This design was run with a modified .lib file in place of the original IHP SG13G2 PDK's. Gate delays, capacitances and power were changed (see the excerpt below), so these are not the results of the original IHP SG13G2. The PDK's .lef, .gds and wire RC files are unchanged.

===== config.mk =====
export PLATFORM = ihp-sg13g2
export DESIGN_NAME = full_subtractor
export DESIGN_NICKNAME = d
export VERILOG_FILES = /design/src/rtl/full_subtractor.sv
export SDC_FILE = /design/constraint.sdc
export NUM_CORES = 1
export LEC_CHECK = 0
export BUFFER_PORTS_ARGS = -buffer_cell sg13g2_buf_4
export CORE_AREA = 20 20 83 86
export CTS_CLUSTER_DIAMETER = 80
export DETAILED_ROUTE_END_ITERATION = 6
export DIE_AREA = 0 0 103 106
export GPL_TIMING_DRIVEN = 0
export LIB_FILES = /design/modified/sg13g2_stdcell_typ_1p20V_25C.lib
export PLACE_DENSITY = 0.3
export SYNTH_ARGS = -nofsm -noshare
export SYNTH_HDL_FRONTEND = slang
export SYNTH_SLANG_ARGS = --single-unit

===== constraint.sdc =====
create_clock -name clk -period 0.8 [get_ports clk]
set_input_delay 0.08 -clock clk [delete_from_list [all_inputs] [get_ports clk]]
set_output_delay 0.08 -clock clk [all_outputs]
set_load 0.05 [all_outputs]

===== src/rtl/full_subtractor.sv =====
// full_subtractor: registered ripple-borrow subtractor, {Borr_out, D} = A - B - C.
// Each bit is a classic full-subtractor cell. The borrow-in C feeds the LSB cell.
// Optional macro FULL_SUBTRACTOR_PIPE_EN adds a second output register stage,
// which gives a latency of 2 instead of 1. The arithmetic is the same either way.
module full_subtractor #(
    parameter int WIDTH = 1
) (
    input  logic             clk,
    input  logic             rst,
    input  logic [WIDTH-1:0] A,
    input  logic [WIDTH-1:0] B,
    input  logic             C,
    input  logic             in_valid,
    output logic [WIDTH-1:0] D,
    output logic             Borr_out,
    output logic             out_valid
);

    logic [WIDTH:0]   borrow;
    logic [WIDTH-1:0] diff;

    logic [WIDTH-1:0] stage1_diff;
    logic             stage1_borrow;
    logic             stage1_valid;

    // Ripple the borrow from the LSB cell up through every bit cell
    always_comb begin
        borrow    = '0;
        diff      = '0;
        borrow[0] = C;
        for (int i = 0; i < WIDTH; i++) begin
            diff[i]       = A[i] ^ B[i] ^ borrow[i];
            borrow[i+1]   = (~A[i] & B[i]) | (~A[i] & borrow[i]) | (B[i] & borrow[i]);
        end
    end

    // First register stage: load only on qualified input so idle or X inputs never leak out
    always_ff @(posedge clk) begin
        if (rst) begin
            stage1_diff   <= '0;
            stage1_borrow <= 1'b0;
            stage1_valid  <= 1'b0;
        end else begin
            stage1_valid <= in_valid;
            if (in_valid) begin
                stage1_diff   <= diff;
                stage1_borrow <= borrow[WIDTH];
            end
        end
    end

`ifdef FULL_SUBTRACTOR_PIPE_EN
    logic [WIDTH-1:0] stage2_diff;
    logic             stage2_borrow;
    logic             stage2_valid;

    // Second register stage: the same hold-unless-valid rule, keyed on the stage-1 valid bit
    always_ff @(posedge clk) begin
        if (rst) begin
            stage2_diff   <= '0;
            stage2_borrow <= 1'b0;
            stage2_valid  <= 1'b0;
        end else begin
            stage2_valid <= stage1_valid;
            if (stage1_valid) begin
                stage2_diff   <= stage1_diff;
                stage2_borrow <= stage1_borrow;
            end
        end
    end

    assign D         = stage2_diff;
    assign Borr_out  = stage2_borrow;
    assign out_valid = stage2_valid;
`else
    assign D         = stage1_diff;
    assign Borr_out  = stage1_borrow;
    assign out_valid = stage1_valid;
`endif

endmodule


===== ihp-sg13g2_excerpts/config.mk =====
# Some lines of ihp-sg13g2/config.mk
# A value set with ?= is a default, which the design's own settings replace.
export DONT_USE_CELLS += \
sg13g2_lgcp_1 \
sg13g2_sighold \
sg13g2_slgcp_1 \
sg13g2_dfrbp_2
export CORE_MARGIN ?= 17.5
export PLACE_DENSITY ?= 0.65
export MIN_ROUTING_LAYER    ?= Metal2
export MAX_ROUTING_LAYER    ?= Metal5

===== ihp-sg13g2_excerpts/tech.lef =====
# Some lines of ihp-sg13g2/lef/sg13g2_tech.lef
LAYER Metal1
  TYPE ROUTING ;
  DIRECTION HORIZONTAL ;
  PITCH 0.42 ;
  WIDTH 0.16 ;
END Metal1
LAYER Metal2
  TYPE ROUTING ;
  DIRECTION VERTICAL ;
  PITCH 0.48 ;
  WIDTH 0.20 ;
END Metal2
LAYER Metal3
  TYPE ROUTING ;
  DIRECTION HORIZONTAL ;
  PITCH 0.42 ;
  WIDTH 0.20 ;
END Metal3
LAYER Metal4
  TYPE ROUTING ;
  DIRECTION VERTICAL ;
  PITCH 0.48 ;
  WIDTH 0.20 ;
END Metal4
LAYER Metal5
  TYPE ROUTING ;
  DIRECTION HORIZONTAL ;
  PITCH 0.42 ;
  WIDTH 0.20 ;
END Metal5
# Some lines of ihp-sg13g2/lef/sg13g2_stdcell.lef
SITE CoreSite
  CLASS CORE ;
  SIZE 0.48 BY 3.78 ;
END CoreSite

===== ihp-sg13g2_excerpts/setRC.tcl =====
# Some lines of ihp-sg13g2/setRC.tcl
# kohm/um and pF/um, for estimates until the routed wires are extracted.
set_layer_rc -layer Metal2 -resistance 2.53519E-03 -capacitance 1.69121E-04
set_layer_rc -layer Metal3 -resistance 1.54329E-03 -capacitance 1.82832E-04
set_layer_rc -layer Metal4 -resistance 6.31424E-04 -capacitance 1.66454E-04
set_layer_rc -layer Metal5 -resistance 6.84051E-04 -capacitance 8.57431E-05
set_wire_rc -signal -resistance 2.07259E-03 -capacitance 1.73072E-04
set_wire_rc -clock -resistance 2.48603E-03 -capacitance 1.44812E-04

===== ihp-sg13g2_excerpts/modified/cells.lib =====
/* modified .lib: these are not the original PDK's values */
/* An excerpt, not the whole library; the values are the modified ones that the flow read. It holds,
   for a selection of cell families, the type with the most instances after synthesis (run 1). Some
   cells of the worst setup path after layout (run 1) are included. Delay tables are given for some
   arcs of that path, cut to the rows and columns near its slews and loads. Further tables are
   examples, with their first few index points only. Other cells, attributes and tables are omitted.
   */
/* /design/modified/sg13g2_stdcell_typ_1p20V_25C.lib (modified) */
library (sg13g2_stdcell_typ_1p20V_25C) {
  delay_model : table_lookup;
  capacitive_load_unit (1,pf);
  leakage_power_unit : "1pW";
  time_unit : "1ns";
  voltage_unit : "1V";
  nom_voltage : 1.2;
  power_lut_template (POWER_7x7ds1) {
    variable_1 : input_transition_time;
    variable_2 : total_output_net_capacitance;
  }
  lu_table_template (TIMING_DELAY_7x7ds1) {
    variable_1 : input_net_transition;
    variable_2 : total_output_net_capacitance;
  }
  power_lut_template (passive_POWER_7x1ds1) {
    variable_1 : input_transition_time;
  }
  cell (sg13g2_a21oi_1) {
    area : 9.072;
    cell_leakage_power : 215.217;
    pin (Y) {
      direction : "output";
      function : "!((A1*A2)+B1)";
      timing () {
        related_pin : "A1";
        timing_sense : negative_unate;
        timing_type : combinational;
        cell_rise (TIMING_DELAY_7x7ds1) {
          index_1 ("0.0186, 0.0966");
          index_2 ("0.001, 0.0234");
          values ( \
            "0.0375282, 0.142962", \
            "0.0581182, 0.16893" \
          );
        }
      }
      internal_power () {
        related_pin : "B1";
        rise_power (POWER_7x7ds1) {
          index_1 ("0.0186, 0.0966, 0.174");
          index_2 ("0.001, 0.0234, 0.039");
          values ( \
            "0.00196225, 0.00235377, 0.00231765", \
            "0.00191024, 0.00213601, 0.00217803", \
            "0.00204499, 0.00206903, 0.00212109" \
          );
        }
      }
    }
    pin (A1) {
      direction : "input";
      capacitance : 0.002381;
    }
    pin (A2) {
      direction : "input";
      capacitance : 0.0024091;
    }
    pin (B1) {
      direction : "input";
      capacitance : 0.00227385;
    }
  }
  cell (sg13g2_dfrbpq_1) {
    area : 48.9888;
    cell_leakage_power : 678.986;
    pin (Q) {
      direction : "output";
      function : "IQ";
      timing () {
        related_pin : "CLK";
        timing_sense : non_unate;
        timing_type : rising_edge;
        cell_rise (TIMING_DELAY_7x7ds1) {
          index_1 ("0.0186, 0.0966");
          index_2 ("0.001, 0.0234, 0.039");
          values ( \
            "0.168817, 0.23928, 0.286062", \
            "0.209394, 0.280478, 0.327385" \
          );
        }
      }
    }
    pin (CLK) {
      direction : "input";
      capacitance : 0.00252041;
      internal_power () {
        rise_power (passive_POWER_7x1ds1) {
          index_1 ("0.0186, 0.0966");
          values ( \
            "0.0119305, 0.0115133" \
          );
        }
      }
    }
    pin (D) {
      direction : "input";
      capacitance : 0.00129185;
    }
    pin (RESET_B) {
      direction : "input";
      capacitance : 0.00462886;
    }
    ff (IQ,IQN) {
      clear : "RESET_B'";
      clocked_on : "CLK";
      next_state : "D";
    }
  }
  cell (sg13g2_inv_1) {
    area : 5.4432;
    cell_leakage_power : 121.596;
    pin (Y) {
      direction : "output";
      function : "!(A)";
      timing () {
        related_pin : "A";
        timing_sense : negative_unate;
        timing_type : combinational;
        cell_rise (TIMING_DELAY_7x7ds1) {
          index_1 ("0.0186, 0.0966");
          index_2 ("0.001, 0.0234");
          values ( \
            "0.0127501, 0.0526361", \
            "0.0246967, 0.078975" \
          );
        }
      }
    }
    pin (A) {
      direction : "input";
      capacitance : 0.00283878;
    }
  }
  cell (sg13g2_nand3_1) {
    area : 9.072;
    cell_leakage_power : 204.884;
    pin (Y) {
      direction : "output";
      function : "!(A*B*C)";
      timing () {
        related_pin : "B";
        timing_sense : negative_unate;
        timing_type : combinational;
        cell_fall (TIMING_DELAY_7x7ds1) {
          index_1 ("0.0186, 0.0966");
          index_2 ("0.001, 0.0234, 0.039");
          values ( \
            "0.05758, 0.203734, 0.304176", \
            "0.085645, 0.24091, 0.341858" \
          );
        }
      }
      timing () {
        related_pin : "C";
        timing_sense : negative_unate;
        timing_type : combinational;
        cell_rise (TIMING_DELAY_7x7ds1) {
          index_1 ("0.0186, 0.0966, 0.174");
          index_2 ("0.001, 0.0234");
          values ( \
            "0.0338975, 0.103566", \
            "0.0666939, 0.150759", \
            "0.0856221, 0.189214" \
          );
        }
      }
      internal_power () {
        related_pin : "C";
        rise_power (POWER_7x7ds1) {
          index_1 ("0.0186, 0.0966, 0.174");
          index_2 ("0.001, 0.0234");
          values ( \
            "0.00151344, 0.00152111", \
            "0.00137682, 0.00145245", \
            "0.00141536, 0.00141616" \
          );
        }
      }
    }
    pin (A) {
      direction : "input";
      capacitance : 0.00230382;
    }
    pin (B) {
      direction : "input";
      capacitance : 0.00240759;
    }
    pin (C) {
      direction : "input";
      capacitance : 0.00238334;
    }
  }
  cell (sg13g2_nor2_1) {
    area : 7.2576;
    cell_leakage_power : 143.458;
    pin (Y) {
      direction : "output";
      function : "!(A+B)";
      timing () {
        related_pin : "A";
        timing_sense : negative_unate;
        timing_type : combinational;
        cell_rise (TIMING_DELAY_7x7ds1) {
          index_1 ("0.0186, 0.0966, 0.174");
          index_2 ("0.001, 0.0234");
          values ( \
            "0.0385921, 0.159084", \
            "0.0603618, 0.187717", \
            "0.0721906, 0.2127" \
          );
        }
      }
    }
    pin (A) {
      direction : "input";
      capacitance : 0.00276702;
    }
    pin (B) {
      direction : "input";
      capacitance : 0.00265634;
    }
  }
  cell (sg13g2_o21ai_1) {
    area : 9.072;
    cell_leakage_power : 358.391;
    pin (Y) {
      direction : "output";
      function : "!((A1+A2)*B1)";
      timing () {
        related_pin : "A1";
        timing_sense : negative_unate;
        timing_type : combinational;
        cell_rise (TIMING_DELAY_7x7ds1) {
          index_1 ("0.0186, 0.0966");
          index_2 ("0.001, 0.0234");
          values ( \
            "0.0581521, 0.194555", \
            "0.082953, 0.222748" \
          );
        }
      }
    }
    pin (A1) {
      direction : "input";
      capacitance : 0.00293325;
    }
    pin (A2) {
      direction : "input";
      capacitance : 0.00290632;
    }
    pin (B1) {
      direction : "input";
      capacitance : 0.00279238;
    }
  }
  cell (sg13g2_or4_2) {
    area : 16.3296;
    cell_leakage_power : 338.469;
    pin (X) {
      direction : "output";
      function : "(A+B+C+D)";
      timing () {
        related_pin : "A";
        timing_sense : positive_unate;
        timing_type : combinational;
        cell_rise (TIMING_DELAY_7x7ds1) {
          index_1 ("0.0186, 0.0966");
          index_2 ("0.001, 0.0468");
          values ( \
            "0.0466289, 0.0920022", \
            "0.0738594, 0.119383" \
          );
        }
      }
    }
    pin (A) {
      direction : "input";
      capacitance : 0.00223409;
    }
    pin (B) {
      direction : "input";
      capacitance : 0.00217076;
    }
    pin (C) {
      direction : "input";
      capacitance : 0.00214324;
    }
    pin (D) {
      direction : "input";
      capacitance : 0.00206891;
    }
  }
  cell (sg13g2_tiehi) {
    area : 7.2576;
    cell_leakage_power : 156.778;
    pin (L_HI) {
      direction : "output";
      function : "1";
    }
  }
  cell (sg13g2_xnor2_1) {
    area : 14.5152;
    cell_leakage_power : 498.604;
    pin (Y) {
      direction : "output";
      function : "!(A^B)";
      timing () {
        related_pin : "A";
        timing_sense : non_unate;
        timing_type : combinational;
        cell_rise (TIMING_DELAY_7x7ds1) {
          index_1 ("0.0186, 0.0966");
          index_2 ("0.001, 0.0234, 0.039");
          values ( \
            "0.0538521, 0.184551, 0.273584", \
            "0.0811184, 0.216397, 0.30579" \
          );
        }
      }
    }
    pin (A) {
      direction : "input";
      capacitance : 0.00466609;
    }
    pin (B) {
      direction : "input";
      capacitance : 0.0042233;
    }
  }
}

Results with the modified .lib:
# After elaboration in Yosys (flattened, before gate mapping)
# Cells that the tools add are included.
dict set report classes {
  n_bitwise 8
}
# op n
set op_table {}
lappend op_table {{AND 1 bit} 3}
lappend op_table {{bitwise OR 1 bit} 2}
lappend op_table {{XOR 1 bit} 2}
lappend op_table {{inverter 1 bit} 1}
dict set report totals {
  regBits 3
  input_bits 6
  output_inout_bits 3
  elab_cells 11
}

# Logic depth before layout (Yosys ltp)
# Gate-level depths: netlist (run 1).
dict set report logic_depth {
  depth_word 4
  ltp_mapped 3
  mapped_depth_nobuf 3
}

# Worst setup path before layout (run 1)
# Ideal clock, no wire load.
dict set report synth_timing {
  kind {reg2reg}
  from {register D (netlist name)}
  to {register stage1_diff, in the netlist D}
  setup_time_ns 0.132
  t_arrival_ns 0.502
  t_required_ns 0.668
  path_slack_ns 0.166
  path_stages_with_launch 3
  n_path_buf 0
  synth_period_minus_slack_ns 0.634
  path_cell_list {dfrbpq_1 -> nand3_1 -> nand3_1}
}
# element line_no
set synth_lines {}
lappend synth_lines {{to (signal assigned)} 46} ;# stage1_diff <= diff;
lappend synth_lines {{to (decl)} 22} ;# logic [WIDTH-1:0] stage1_diff;

# Use of the excerpt's cells after synthesis (run 1)
# cell_type n total_area_um2
set synth_cells_by_type {}
lappend synth_cells_by_type {dfrbpq_1 3 147.0}
lappend synth_cells_by_type {inv_1 3 16.3}
lappend synth_cells_by_type {a21oi_1 2 18.1}
lappend synth_cells_by_type {nand3_1 2 18.1}
lappend synth_cells_by_type {o21ai_1 2 18.1}
lappend synth_cells_by_type {or4_2 1 16.3}
lappend synth_cells_by_type {xnor2_1 1 14.5}
lappend synth_cells_by_type {nor2_1 1 7.3}
lappend synth_cells_by_type {tiehi 1 7.3}
lappend synth_cells_by_type {{other types (1)} 1 10.9}
lappend synth_cells_by_type {{all cells} 17 274.0}

# Cell delays on the worst setup path of the routed design (run 1)
# With extracted wires. A load is pins plus wire; the timer also models wire resistance, so a delay can differ from the table's value at that load.
dict set report layout_launch {
  kind {reg2reg}
  launch_clock_arrival_ns 0.0820
}
# cell_type arc edges wire_delay_in_ns in_slew_ns load_cap_pF cell_delay_ns
set layout_path_arcs {}
lappend layout_path_arcs {dfrbpq_1 CLK->Q rise->rise 0.0000 0.0168 0.0094 0.1943}
lappend layout_path_arcs {nand3_1 B->Y rise->fall 0.0001 0.0517 0.0031 0.0835}
lappend layout_path_arcs {nand3_1 C->Y fall->rise 0.0000 0.0571 0.0030 0.0570}
dict set report layout_capture {
  t_arrival_ns 0.4170
  t_required_ns 0.7512
  path_slack_ns 0.3341
}

Results with the modified .lib:
==> metrics, run 1 <==
P per Cell Area=893 nW/um2; CP arrival=between 400 and 500 ps; diode count=0; via count=148; fillers=roughly 290; Levels on crit path=2; top_reg_cell synth=dfrbpq_1; VDD IR max=1.20 mV; first-pass GRT wire length=between 1000 and 1500 um; Critical Path Sink Type=register; Max Cap Viol=0; Final Setup Violations=0; R2R depth=2; maximum clock rate=2.15 GHz; #FFs+latches synth=3; core area=3770 um2; combinational power share=12.9%; Worst path max stage delay=190 ps; Area Growth Syn to Fin=60.9%; Avg Cell Area, Syn=16.1 um2; DRC=0; vias in the first global route=166; Bufs and invs on worst path=0; Layout Nets=38; internal cell power=310 uW; Least-Margin Pin Slew=79.7 ps; Starting Density=under 10%; Tcrit/Tclk final=58.2%; Die ar.=10,900 um2; CTS tree=built; post-synth top area cell=dfrbpq_1; Iteration-0 DRC Markers=1; ANT nets after route=0; Max clock buf depth=2; Synth cell types=10; fin crit period=466 ps; CTS Hold Bufs=0; total CTS buffers=3; clock root buffer=buf_2; depth of the CTS H-tree=1; Clk network pwr share=27.4%; setup TNS=0 ps; Ports=9; Pre-antenna DRT Iters=2; layout cell share with drive strength beyond 1=41.9%; clock-pin slew on the worst setup and hold paths=20 ps; FP Rows=16; post-cts sizing count=0; GP Congestion=0.498; Synth top cells by count=dfrbpq_1 (3), inv_1 (3), a21oi_1 (2), nand3_1 (2), o21ai_1 (2); Post-Syn Area=274 um2; Die Height=106 um; Final Util=11.7%; register area share after synthesis=a little over half; share of the synthesized area in the top cell type=53.6%; CP Cell Sequence=nand3_1, nand3_1; Chip Width=103 um; initial antenna violation count=0; Mapped Cells=17; # port buffers=8; sw frac=21.2%; gr usage total=1.10%; largest net degree at the start of global routing=5; CP dominant cell by count=nand3_1; tap cells=0; Sw Pwr=83.6 uW; pins over their fanout limit=0; Fin Clk Skew=0 ps; HP Class=input port to register; synth top area cells=dfrbpq_1 (54%), a21oi_1 (6.6%), nand3_1 (6.6%); WL/cell=~21 um; final WL=~670 um; Synth warnings=1; CTS sink cnt=3; DP HPWL=562 um; # Post-CTS Setup Buffers=0; Cells on Worst Hold Path=2; Seq pwr share=about three fifths; CP Launch Type=register; Pins Over Slew Limit=0; CP required=about 750 ps; status=finished, final reports clean; CP max stage cell=dfrbpq_1; vias per cell=around 4.8; GR Overflow Total=0; leak pwr=554 nW; unrepaired setup endpoints after global routing=false; critical path class=register to register; Clock Latency Late Sink=roughly 80 ps; Slew Limit Headroom=between 90% and 100%; crit path max fanout=2; final hold violations=0; CP top delay family=flip-flops
==> power groups by stage <==
stage / Combinational, mW / Clock, mW / Sequential, mW
final: 0.0506 / 0.108 / 0.235
after global routing: 0.0557 / 0.124 / 0.236
after CTS: 0.0516 / 0.112 / 0.236
after detailed placement: 0.0514 / 0 / 0.237
after global placement: 0.0515 / 0 / 0.237
after floorplan: 0.0110 / 0 / 0.253
==> stage by stage <==
step / instances / area, um2 / hold slack, ps / worst slack [ps] / power, mW
after floorplan: 19 / 288 / 134 / 166 / 0.264
after global placement: 27 / 405 / 191 / 257 / 0.289
after detailed placement: 27 / 405 / 190 / 268 / 0.288
after CTS: 31 / 441 / 97.7 / 327 / 0.399
after global routing: 31 / 441 / 91.8 / 271 / 0.416
final: 31 / 441 / 99.0 / 334 / 0.394
==> path summary, 6_finish.rpt <==
path                            startpoint         to  slack [ps]
worst max-delay path                     D          D         330
worst min-delay path                   rst  out_valid         100
worst max register to register           D          D         330
worst min register to register    Borr_out   Borr_out         330
==> metal layers <==
metal | wire, um | vias to the layer above | global-route usage [%]
Metal1 | - | 84 | -
Metal2 | 294 | 64 | 2.34
Metal3 | 371 | 0 | 2.07
Metal4 | 0 | 0 | 0
Metal5 | 0 | - | 0
==> registers in the layout, indices dropped and copies added (netlist names) <==
name and cells:
out_valid 1, D 1, Borr_out 1
==> placed cells by master (no fill, tap or decap) <==
| master | count |
|---|---|
| a21oi_1 | 2 |
| buf_2 | 4 |
| buf_4 | 8 |
| dfrbpq_1 | 3 |
| inv_1 | 3 |
| nand3_1 | 2 |
| nand4_1 | 1 |
| nor2_1 | 1 |
| o21ai_1 | 2 |
| or4_2 | 1 |
| tiehi | 3 |
| xnor2_1 | 1 |
==> cells by family (layout without fill, tap and decap cells) <==
logic type | after synthesis | after routing | synth area share (%)
other | 1 | 3 | 2.65
xor gates and xnor gates | 1 | 1 | 5.30
AOI/OAI and AO/OA | 4 | 4 | 13.2
buffers and inverters | 3 | 15 | 5.96
DFF | 3 | 3 | 53.6
and+or+nand+nor | 5 | 5 | 19.2
==> final cells by class <==
cell class | count | area, um2 | share of cell area, %
flip-flops and latches | 3 | 147 | 33.3
repair buffers | 8 | 116 | 26.3
multi-input cells | 10 | 103 | 23.5
clock buffers | 4 | 36.3 | 8.23
tie cells | 3 | 21.8 | 4.94
inverters | 3 | 16.3 | 3.70
Power figures use the tool's default switching activity.
==> inputs of run 2 (changes only) <==
ABC_AREA = 1   (was default)
Results with the modified .lib:
==> metrics, run 2 <==
initial antenna violation count=0; leak pwr=roughly 550 nW; via count=approximately 170; Synth top cells by count=inv_1 (4), a21oi_1 (3), a21oi_2 (3), dfrbpq_1 (3); Clock Latency Late Sink=90 ps; crit path max fanout=2; Die Height=106 um; post-synth top area cell=dfrbpq_1; GR Overflow Total=0; vias in the first global route=190; largest net degree at the start of global routing=6; Die ar.=around 11,000 um2; Synth cell types=12; Mapped Cells=24; pre-CTS setup slack=about 350 ps; share of the synthesized area in the top cell type=between 40% and 50%; Tcrit/Tclk final=56.1%; Slew Limit Headroom=96.9%; Pins Over Slew Limit=0; Bufs and invs on worst path=1; Layout Nets=between 40 and 50; core area=3770 um2; largest family of logic cells by synthesized area=compound AO/OA/AOI/OAI gates; Max Cap Viol=0; Starting Density=under 10%; simple-gate portion of the synthesized area=between 10% and 20%; final WL=713 um; Pre-antenna DRT Iters=2; CTS Hold Bufs=0; maximum clock rate=2.23 GHz; vias per cell=4.50; ANT nets after route=0; fin crit period=449 ps; first-pass GRT wire length=1140 um; total CTS buffers=3; CP required=between 700 and 800 ps; register area share after synthesis=44.3%; Iteration-0 DRC Markers=3; Final Setup Violations=0; Fin Clk Skew=0 ps; Synth warnings=1; Critical Path Sink Type=primary output; CTS tree=built; multiplexer area fraction after synthesis=0%; Chip Width=between 100 and 150 um; Metal3 Use GR=approximately 1.9%; #FFs+latches synth=3; Max clock buf depth=2; Worst path max stage delay=200 ps; most common cell after layout, fill and taps aside=buf_4; Post-Syn Area=approximately 330 um2; Metal4 GRT Util=0%; CTS sink cnt=3; unrepaired setup endpoints after global routing=false; pins over their fanout limit=0; final hold violations=0; Avg Cell Area, Syn=13.8 um2; GR Metal2 Demand/Resource=about 2.6%; CP arrival=370 ps; depth of the CTS H-tree=1; clock root buffer=buf_2; top-count cell post-synth=inv_1; post-cts sizing count=0; CP Cell Sequence=buf_4; CP Launch Type=register; WL/cell=18.8 um; tap cells=0; critical path class=register to primary output; setup TNS=0 ps; CP top delay family=flip-flops; layout cell share with drive strength beyond 1=roughly half; GP Congestion=0.469; diode count=0; compound-gate portion of the synthesized area=26.8%; status=finished, final reports clean; gr usage total=under 10%; FP Rows=16; top_reg_cell synth=dfrbpq_1; XOR/XNOR Fraction of Synth Area=0%; # port buffers=8; Final Util=13.2%; Least-Margin Pin Slew=77.1 ps; synth top area cells=dfrbpq_1 (44%), a21oi_2 (13%), a21oi_1 (8.2%); most frequent cells in the layout=buf_4 (8), inv_1 (4), buf_2 (4); CP max stage cell=dfrbpq_1; final worst slack=351 ps; Ports=9; Area Growth Syn to Fin=50.3%; DRC=0; P per Cell Area=809 nW/um2; HP Class=input port to register; VDD IR max=between 0.2 and 0.3 mV; # Post-CTS Setup Buffers=0; busiest metal layer after global routing=Metal2; clock-pin slew on the worst setup and hold paths=20 ps
==> run 2: cell count changes after synthesis, sizes merged <==
cell   previous run  this run
xnor2             1         0
a21oi             2         6
inv               3         6
nand4             1         0
nor2              1         2
or4               1         0
nand3             2         0
nand2             0         3
or2               0         1
==> run 2: cell type report <==
| type | instances | area [um2] |
|---|---|---|
| tie | 3 | 21.8 |
| inverter | 6 | 36.3 |
| sequential | 3 | 147 |
| clock buffer | 4 | 36.3 |
| timing repair buffer | 8 | 116 |
| multi-input combinational | 14 | 142 |
| fill | 291 | 3270 |
==> run 2: cells by family after synthesis <==
group | count (synthesis)
other | 1
buffers and inverters | 6
AO/OA/AOI/OAI | 8
flip-flops | 3
AND/OR/NAND/NOR | 6
==> run 2: layer usage <==
layer / routed length, um / vias up
Metal5: 0 / -
Metal2: 333 / 71
Metal1: - / 100
Metal3: 379 / 0
Metal4: 0 / 0
==> run 2: report_power, final <==
group	internal, mW	total, mW	switching (mW)
sequential	0.231	0.234	0.00286
combinational	0.0204	0.0580	0.0376
clock	0.0593	0.111	0.0516
total	0.311	0.403	0.0921
==> run 2: stage by stage <==
step	hold WS [ps]	total power, mW	cell area [um2]	std cells
floorplan	136	0.268	347	26
global placement	191	0.295	463	34
detailed placement	190	0.294	463	34
CTS	102	0.407	499	38
global route	105	0.422	499	38
finish	99.9	0.403	499	38
==> run 2: worst paths after layout <==
| check | from | endpoint | slack (ps) | cells past startpoint |
|---|---|---|---|---|
| max | Borr_out | Borr_out | 350 | 1 |
| max reg2reg | Borr_out | Borr_out | 360 | 2 |
| min reg2reg | D | D | 320 | 2 |
| min | rst | out_valid | 100 | 2 |
